## src/rtl/ex_mem_stage.sv

```systemverilog
// ex_mem_stage: execute-to-memory pipeline register that selects the writeback result and tags overflow.
// Define EX_MEM_SKID_EN to add a skid entry, which makes in_ready a registered signal.
package ex_mem_pkg;
   typedef enum logic [2:0] {
      ALU_NONE = 3'b000,
      ARITH    = 3'b001,
      LOGIC    = 3'b010,
      SHIFT    = 3'b100
   } alutype_enum;
endpackage

module ex_mem_stage #(
   parameter int unsigned DATA_W = 32,
   parameter int unsigned ADDR_W = 5
) (
   input  logic                    clk,
   input  logic                    rst,
   input  logic                    flush,
   input  logic                    in_valid,
   output logic                    in_ready,
   input  ex_mem_pkg::alutype_enum alutype,
   input  logic [DATA_W-1:0]       arith_result,
   input  logic [DATA_W-1:0]       logic_result,
   input  logic [DATA_W-1:0]       shift_result,
   input  logic                    overflow,
   input  logic [31:0]             in_pc,
   input  logic                    in_wreg,
   input  logic [ADDR_W-1:0]       in_waddr,
   output logic                    out_valid,
   input  logic                    out_ready,
   output logic [31:0]             out_pc,
   output logic [DATA_W-1:0]       out_wdata,
   output logic                    out_wreg,
   output logic [ADDR_W-1:0]       out_waddr,
   output logic                    out_excp_ov
);
   typedef struct packed {
      logic [31:0]       pc;
      logic [DATA_W-1:0] wdata;
      logic              wreg;
      logic [ADDR_W-1:0] waddr;
      logic              excp_ov;
   } entry_t;

   entry_t in_entry;
   entry_t main_q, main_d;
   logic   main_valid_q, main_valid_d;
   logic   accept;

   always_comb begin
      in_entry         = '0;
      in_entry.pc      = in_pc;
      in_entry.waddr   = in_waddr;
      // Overflow keeps the wrapped result but suppresses the register write.
      in_entry.excp_ov = overflow;
      in_entry.wreg    = in_wreg && !overflow;
      case (alutype)
         ex_mem_pkg::ARITH: in_entry.wdata = arith_result;
         ex_mem_pkg::LOGIC: in_entry.wdata = logic_result;
         ex_mem_pkg::SHIFT: in_entry.wdata = shift_result;
         default:           in_entry.wdata = '0;
      endcase
   end

`ifdef EX_MEM_SKID_EN
   entry_t skid_q, skid_d;
   logic   skid_valid_q, skid_valid_d;
   logic   main_free;

   assign in_ready  = !skid_valid_q;
   assign accept    = in_valid && in_ready;
   assign main_free = !main_valid_q || out_ready;

   always_comb begin
      main_valid_d = main_valid_q;
      main_d       = main_q;
      skid_valid_d = skid_valid_q;
      skid_d       = skid_q;
      if (flush) begin
         main_valid_d = 1'b0;
         skid_valid_d = 1'b0;
      end else if (main_free) begin
         // in_ready is low while skid is occupied, so no new entry competes with the refill.
         if (skid_valid_q) begin
            main_valid_d = 1'b1;
            main_d       = skid_q;
            skid_valid_d = 1'b0;
         end else begin
            main_valid_d = accept;
            if (accept) main_d = in_entry;
         end
      end else if (accept) begin
         skid_valid_d = 1'b1;
         skid_d       = in_entry;
      end
   end

   always_ff @(posedge clk or posedge rst) begin
      if (rst) begin
         main_valid_q <= 1'b0;
         main_q       <= '0;
         skid_valid_q <= 1'b0;
         skid_q       <= '0;
      end else begin
         main_valid_q <= main_valid_d;
         main_q       <= main_d;
         skid_valid_q <= skid_valid_d;
         skid_q       <= skid_d;
      end
   end
`else
   assign in_ready = !main_valid_q || out_ready;
   assign accept   = in_valid && in_ready;

   always_comb begin
      main_valid_d = main_valid_q;
      main_d       = main_q;
      if (flush) begin
         main_valid_d = 1'b0;
      end else if (accept) begin
         main_valid_d = 1'b1;
         main_d       = in_entry;
      end else if (out_ready) begin
         main_valid_d = 1'b0;
      end
   end

   always_ff @(posedge clk or posedge rst) begin
      if (rst) begin
         main_valid_q <= 1'b0;
         main_q       <= '0;
      end else begin
         main_valid_q <= main_valid_d;
         main_q       <= main_d;
      end
   end
`endif

   assign out_valid   = main_valid_q;
   assign out_pc      = main_q.pc;
   assign out_wdata   = main_q.wdata;
   assign out_wreg    = main_q.wreg;
   assign out_waddr   = main_q.waddr;
   assign out_excp_ov = main_q.excp_ov;

endmodule

```

## config.mk

```make
export PLATFORM = asap7
export DESIGN_NAME = ex_mem_stage
export DESIGN_NICKNAME = d
export VERILOG_FILES = /design/src/rtl/ex_mem_stage.sv
export SDC_FILE = /design/constraint.sdc
export NUM_CORES = 1
export LEC_CHECK = 0
export ABC_AREA = 1
export BUFFER_PORTS_ARGS = -buffer_cell BUFx4_ASAP7_75t_R
export CAP_MARGIN = 0
export CELL_PAD_IN_SITES_DETAIL_PLACEMENT = 1
export CELL_PAD_IN_SITES_GLOBAL_PLACEMENT = 1
export CORE_ASPECT_RATIO = 1.1
export CORE_MARGIN = 0.5
export CORE_UTILIZATION = 32
export CORNER = WC
export DETAILED_ROUTE_END_ITERATION = 8
export PLACE_DENSITY = 0.73
export SLEW_MARGIN = 30
export SYNTH_ARGS = -nofsm -noshare
export SYNTH_HDL_FRONTEND = slang
export SYNTH_SLANG_ARGS = --single-unit
```

## constraint.sdc

```tcl
# times in ps, capacitances in fF
create_clock -name clk -period 810 [get_ports clk]
set_clock_uncertainty 20 [all_clocks]
set_input_delay 243 -clock clk [delete_from_list [all_inputs] [get_ports clk]]
set_output_delay 243 -clock clk [all_outputs]
set_load 0.5 [all_outputs]
```

==> impl_metrics.ini, run 1 <==
[outcome]
status = finished, final reports clean

[synthesis]
synth_area_leader_cell = DFFASRHQNx1
synthDistinctLibCells = 19
netlist.area_leader.share = 0.4190
ys_warn_count = 1
synth.cell_area_sq_um = 65.14
seq_area_frac_synth = 0.4190
post_synth_main_area_contributors = DFFASRHQNx1 42%, NOR2x1 14%, AOI21x1 12%
synth.avg_cell_area_sq_um = 0.1321
synth-seq-cells = 72
synth_cells = 493

[power]
p_leak_nw = 919.1
ir_worst_vdd_mv = 0.7407
pwr_density_cell_nw_per_um2 = 2548

[sta]
max_freq_mhz = 1541
fin_crit_sh = 0.8011
tns_ps = 0
worst_slew_pin_slew_ps = 208.1
hold_violations = 0
relSlewSlack = 0.3497
final-max-slew-violation-count = 0
setup_viol = 0
rsz0062_at_grt = false
period_needed_ps = 648.9

[setup_path]
required_ps = 547
cp_top_family = buffers and inverters
critPathMaxStageDelay_ps = 44
worstPathArrival_ps = 386
critPathBufInv = 3
slowest_stage = BUFx4
timing.rr.end = out_wdata[9]
worst-path-stages = 4
r2r_cells = 6
critPathMaxFanout = 3
r2r_setup_slack_ps = 353
critPathCaptureType = primary output
worst_path_most_repeated_cell = BUFx4
endpoint = in_ready
r2r_start = out_valid
path_cells = BUFx4 > NOR2x1 > INVx2 > BUFx4
cp-startpoint = out_ready
path_class = in2out
start_kind = primary input

[die]
die_x_um = 14.60
ioPinCount = 216
placementRows = 55
fp.coreArea_sq_um = 201.3
die-area_sq_um = 233.1
start_util = 0.3236
die_h_um = 15.96

[final_layout]
area_growth_pct = 44.18
fin_nets = 914
num_antenna_cells = 0
final_layout_size_suffix_gt1_frac = 0.3415
final_common_cell = BUFx4
final_cell_mix = 224 x BUFx4, 108 x INVx1, 107 x NOR2x1
stdcell_count = 886
final_area_sq_um = 93.92

[clock_network]
clock_latency_ps = 92
cts_setup_buffers = 0
cts_resized = 0
clk_pin_slew_ps = 40
clock_sinks = 72
numCtsBuffers = 9
h-tree-depth = 3
postCtsHoldBufs = 0
cts_tree = done
root_buffer = BUFx4
cts_buffer_depth = 2

[route]
wl_per_cell_um = 1.844
dr.pass1.iters = 3
drc = 0
totalWireLength_um = 1634
vias_per_cell = 5.705
drt_iter0_drc = 73
vias = 5055
ant_nets = 0

[grt]
grt_overflow = 0
busiest_layer = M2
grt_pass1_wl_um = 2588
track_usage = 0.08764
grtUsagem3 = 0.1606
use_m4 = 0.03569
grt_pass1_vias = 5276
m2_usage = 0.1928
grt_max_degree = 39

[job]
drv_cap = 0

[placed_design]
place_congestion = 0.5695
io_buffers = 215
post-dp-hpwl_um = 1309
place_inst = 870
postPlaceCellArea_sq_um = 91.80

[hold_path]
min_path_type = reg2reg
==> routing by layer <==
layer	wire [um]	share of wire
M2	594	0.36
M3	726	0.44
M4	195	0.12
M5	117	0.072
M6	0	0
M7	0	0
==> stage by stage <==
step                      worst slack (ps)  total power [W]  hold slack [ps]  utilization
after floorplan                      217.4        0.0001410            61.07            -
after global placement               166.1        0.0001847            64.30       0.4561
after detailed placement             161.7        0.0001859            70.38       0.4561
after CTS                            161.8        0.0002423            69.77       0.4666
after global routing                 158.3        0.0002497            70.77       0.4666
final                                161.1        0.0002394            67.97       0.4666
==> flip-flops by register name, indices dropped and copies added, names as in the netlist <==
| name | cells |
|---|---|
| out_wreg | 1 |
| out_pc | 32 |
| out_valid | 1 |
| out_wdata | 32 |
| out_waddr | 5 |
| out_excp_ov | 1 |
==> Yosys cell counts (all sizes together) <==
| cell type | count |
|---|---|
| INV | 111 |
| NOR2 | 111 |
| DFFASRHQN | 72 |
| AOI21 | 65 |
| AO21 | 39 |
| NAND3 | 30 |
| BUF | 27 |
| NOR3 | 17 |
| AND2 | 16 |
| NAND2 | 4 |
| TIEHI | 1 |
==> layout make-up <==
type                       count  area (sq um)
fill                        1378         107.4
multi-input combinational    282         30.46
sequential                    72         27.29
timing repair buffer         223         22.76
inverter                     111         4.928
tap                          110         3.208
tie                           72         3.149
clock buffer                  10         1.123
clock inverter                 6         1.006
==> how the worst min path moves through the flow <==
| stage | from | endpoint | slack, ps | depth (start not counted) |
|---|---|---|---|---|
| floorplan | out_excp_ov | out_excp_ov | 61 | 1 |
| global placement | out_excp_ov | out_excp_ov | 64 | 1 |
| detailed placement | out_excp_ov | out_excp_ov | 70 | 1 |
| CTS | out_excp_ov | out_excp_ov | 70 | 1 |
| global route | out_excp_ov | out_excp_ov | 71 | 1 |
| finish | out_excp_ov | out_excp_ov | 68 | 1 |
==> kinds of logic after synthesis <==
family	synth area share
AO/OA/AOI/OAI	0.1688
buffers and inverters	0.1128
other	0.0006714
flip-flops	0.4190
AND/OR/NAND/NOR	0.2988
==> where the power goes <==
part | internal (W) | leakage (nW) | switching [W] | total [W]
clock network | 0.0000234 | 28.9 | 0.0000329 | 0.0000564
logic | 0.0000505 | 717 | 0.0000388 | 0.0000901
registers | 0.0000858 | 173 | 0.00000689 | 0.0000929
Power figures use the tool's default switching activity.
==> run 2, diff against run 1 <==
- PLACE_DENSITY: 0.73 -> 0.76
- clock period: 810 -> 580 ps (I/O delays scaled with it)
==> run 2 against run 1 <==
First-iteration DRC count is 33% higher. Combinational power is 41% higher. Register-to-register slack got worse by 190 ps. Die area did not move. Sequential power grew 40%. Final area increased by 0.62%. Total power grew 43%. Worst hold slack got worse by 4.6 ps. Cell count up 0.68%. Clock power rose by 51%. Critical path type unchanged.
==> impl_metrics.ini, run 2 (synthesis results as in run 1) <==
[setup_path]
worstPathArrival_ps = 317
critPathBufInv = 3
cp_top_family = buffers and inverters
critPathCaptureType = primary output
slowest_stage = BUFx4
critPathMaxFanout = 3
critPathMaxStageDelay_ps = 44
worst_path_most_repeated_cell = BUFx4
path_class = in2out
path_cells = BUFx4 > NOR2x1 > INVx2 > BUFx4
required_ps = 386
start_kind = primary input

[placed_design]
post-dp-hpwl_um = 1352
place_congestion = 0.5442
io_buffers = 215
postPlaceCellArea_sq_um = 92.41

[final_layout]
num_antenna_cells = 0
final_layout_size_suffix_gt1_frac = 0.3465
final_cell_mix = 224 x BUFx4, 108 x INVx1, 107 x NOR2x1
final_area_sq_um = 94.51
fin_nets = 920
area_growth_pct = 45.08
final_common_cell = BUFx4
fin_util = 0.4695

[grt]
grt_pass1_wl_um = 2653
grt_pass1_vias = 5383
grt_overflow = 0
track_usage = 0.08907
grt_max_degree = 46

[sta]
rsz0062_at_grt = false
hold_violations = 0
worst_slew_pin_slew_ps = 166.3
tns_ps = 0
max_freq_mhz = 1958
setup_viol = 0
final-max-slew-violation-count = 0
relSlewSlack = 0.4803
fin_crit_sh = 0.8805
period_needed_ps = 510.7

[power]
p_sw_w = 0.0001086
pwr_density_cell_nw_per_um2 = 3615
internal_power_w = 0.0002321
combPwrFrac = 0.371
swShare = 0.3179
sequentialPowerShare = 0.380
p_leak_nw = 937.5
power_frac_clock = 0.250
ir_worst_vdd_mv = 1.279

[clock_network]
clock_latency_ps = 91
cts_setup_buffers = 0
cts_tree = done
cts_buffer_depth = 2
clk_pin_slew_ps = 37
numCtsBuffers = 9
h-tree-depth = 3
clock_sinks = 72
root_buffer = BUFx4
postCtsHoldBufs = 0
cts_resized = 0

[die]
fp.coreArea_sq_um = 201.3
start_util = 0.3236
ioPinCount = 216
placementRows = 55
die-area_sq_um = 233.1
die_x_um = 14.60
die_h_um = 15.96

[route]
wl_m2_um = 606
dr.pass1.iters = 4
wl_m4_um = 162
wl_m3_um = 790
drt_iter0_drc = 97
vias_per_cell = 5.729
vias = 5110
drc = 0
wl_per_cell_um = 1.839
totalWireLength_um = 1640
ant_nets = 0

[outcome]
status = finished, final reports clean

[hold_path]
min_path_type = reg2reg

[job]
drv_cap = 0
[run 2: changes by cell type in the layout (fill, tap and decap cells not counted), sizes merged]
cell / before / now
BUF: 233 / 241
CKINVDC: 2 / 1
INV: 115 / 114
[run 2: worst paths after layout]
kind | from | endpoint | slack [ps] | depth (start not counted)
hold reg to reg | out_excp_ov | out_excp_ov | 63 | 1
setup / recovery | out_ready | in_ready | 69 | 4
hold / removal | out_excp_ov | out_excp_ov | 63 | 1
max in group asynchronous | rst | out_pc[23] | 290 | 3
min in group asynchronous | rst | out_pc[11] | 96 | 2
setup reg to reg | out_valid | out_pc[27] | 165 | 5
[run 2: per-stage QoR]
step | cells | hold slack (ps) | power (W) | setup slack, ps
after CTS | 892 | 65.36 | 0.0003449 | 68.21
after global placement | 876 | 63.92 | 0.0002585 | 71.30
after global routing | 892 | 69.16 | 0.0003558 | 57.57
after detailed placement | 876 | 65.88 | 0.0002600 | 62.82
after floorplan | 564 | 61.07 | 0.0001967 | 56.42
final | 892 | 63.42 | 0.0003417 | 69.30
[run 2: power groups by stage]
stage / registers [W] / logic, W / clock network (W)
2_1_floorplan: 0.000132 / 0.0000651 / 0
3_3_place_gp: 0.000132 / 0.000126 / 0
3_5_place_dp: 0.000133 / 0.000127 / 0
4_1_cts: 0.000130 / 0.000128 / 0.0000869
5_1_grt: 0.000131 / 0.000134 / 0.0000909
6_report: 0.000130 / 0.000127 / 0.0000853
[run 2: per-layer routing]
metal | up-vias | track usage | part of all wire
M5 | 0 | 0.03373 | 0.049
M1 | 1990 | - | -
M4 | 115 | 0.03381 | 0.099
M2 | 2680 | 0.1944 | 0.37
M3 | 325 | 0.1759 | 0.48
M7 | - | 0 | 0
M6 | 0 | 0 | 0
[run 2: cell type report]
class,count,area (sq um)
Sequential cell,72,27.29
Tie cell,72,3.149
Multi-Input combinational cell,282,30.46
Clock buffer,12,1.502
Fill cell,1376,106.8
Tap cell,110,3.208
Timing Repair Buffer,229,23.37
Inverter,111,4.928
Clock inverter,4,0.5978
[run 2: worst reg2reg max path, stage by stage (launching register included)]
cell and delay, ps:
DFFASRHQNx1 102, NOR2x1 45, NOR2x2 69, BUFx5 83, NOR2x1 40, AO21x1 30
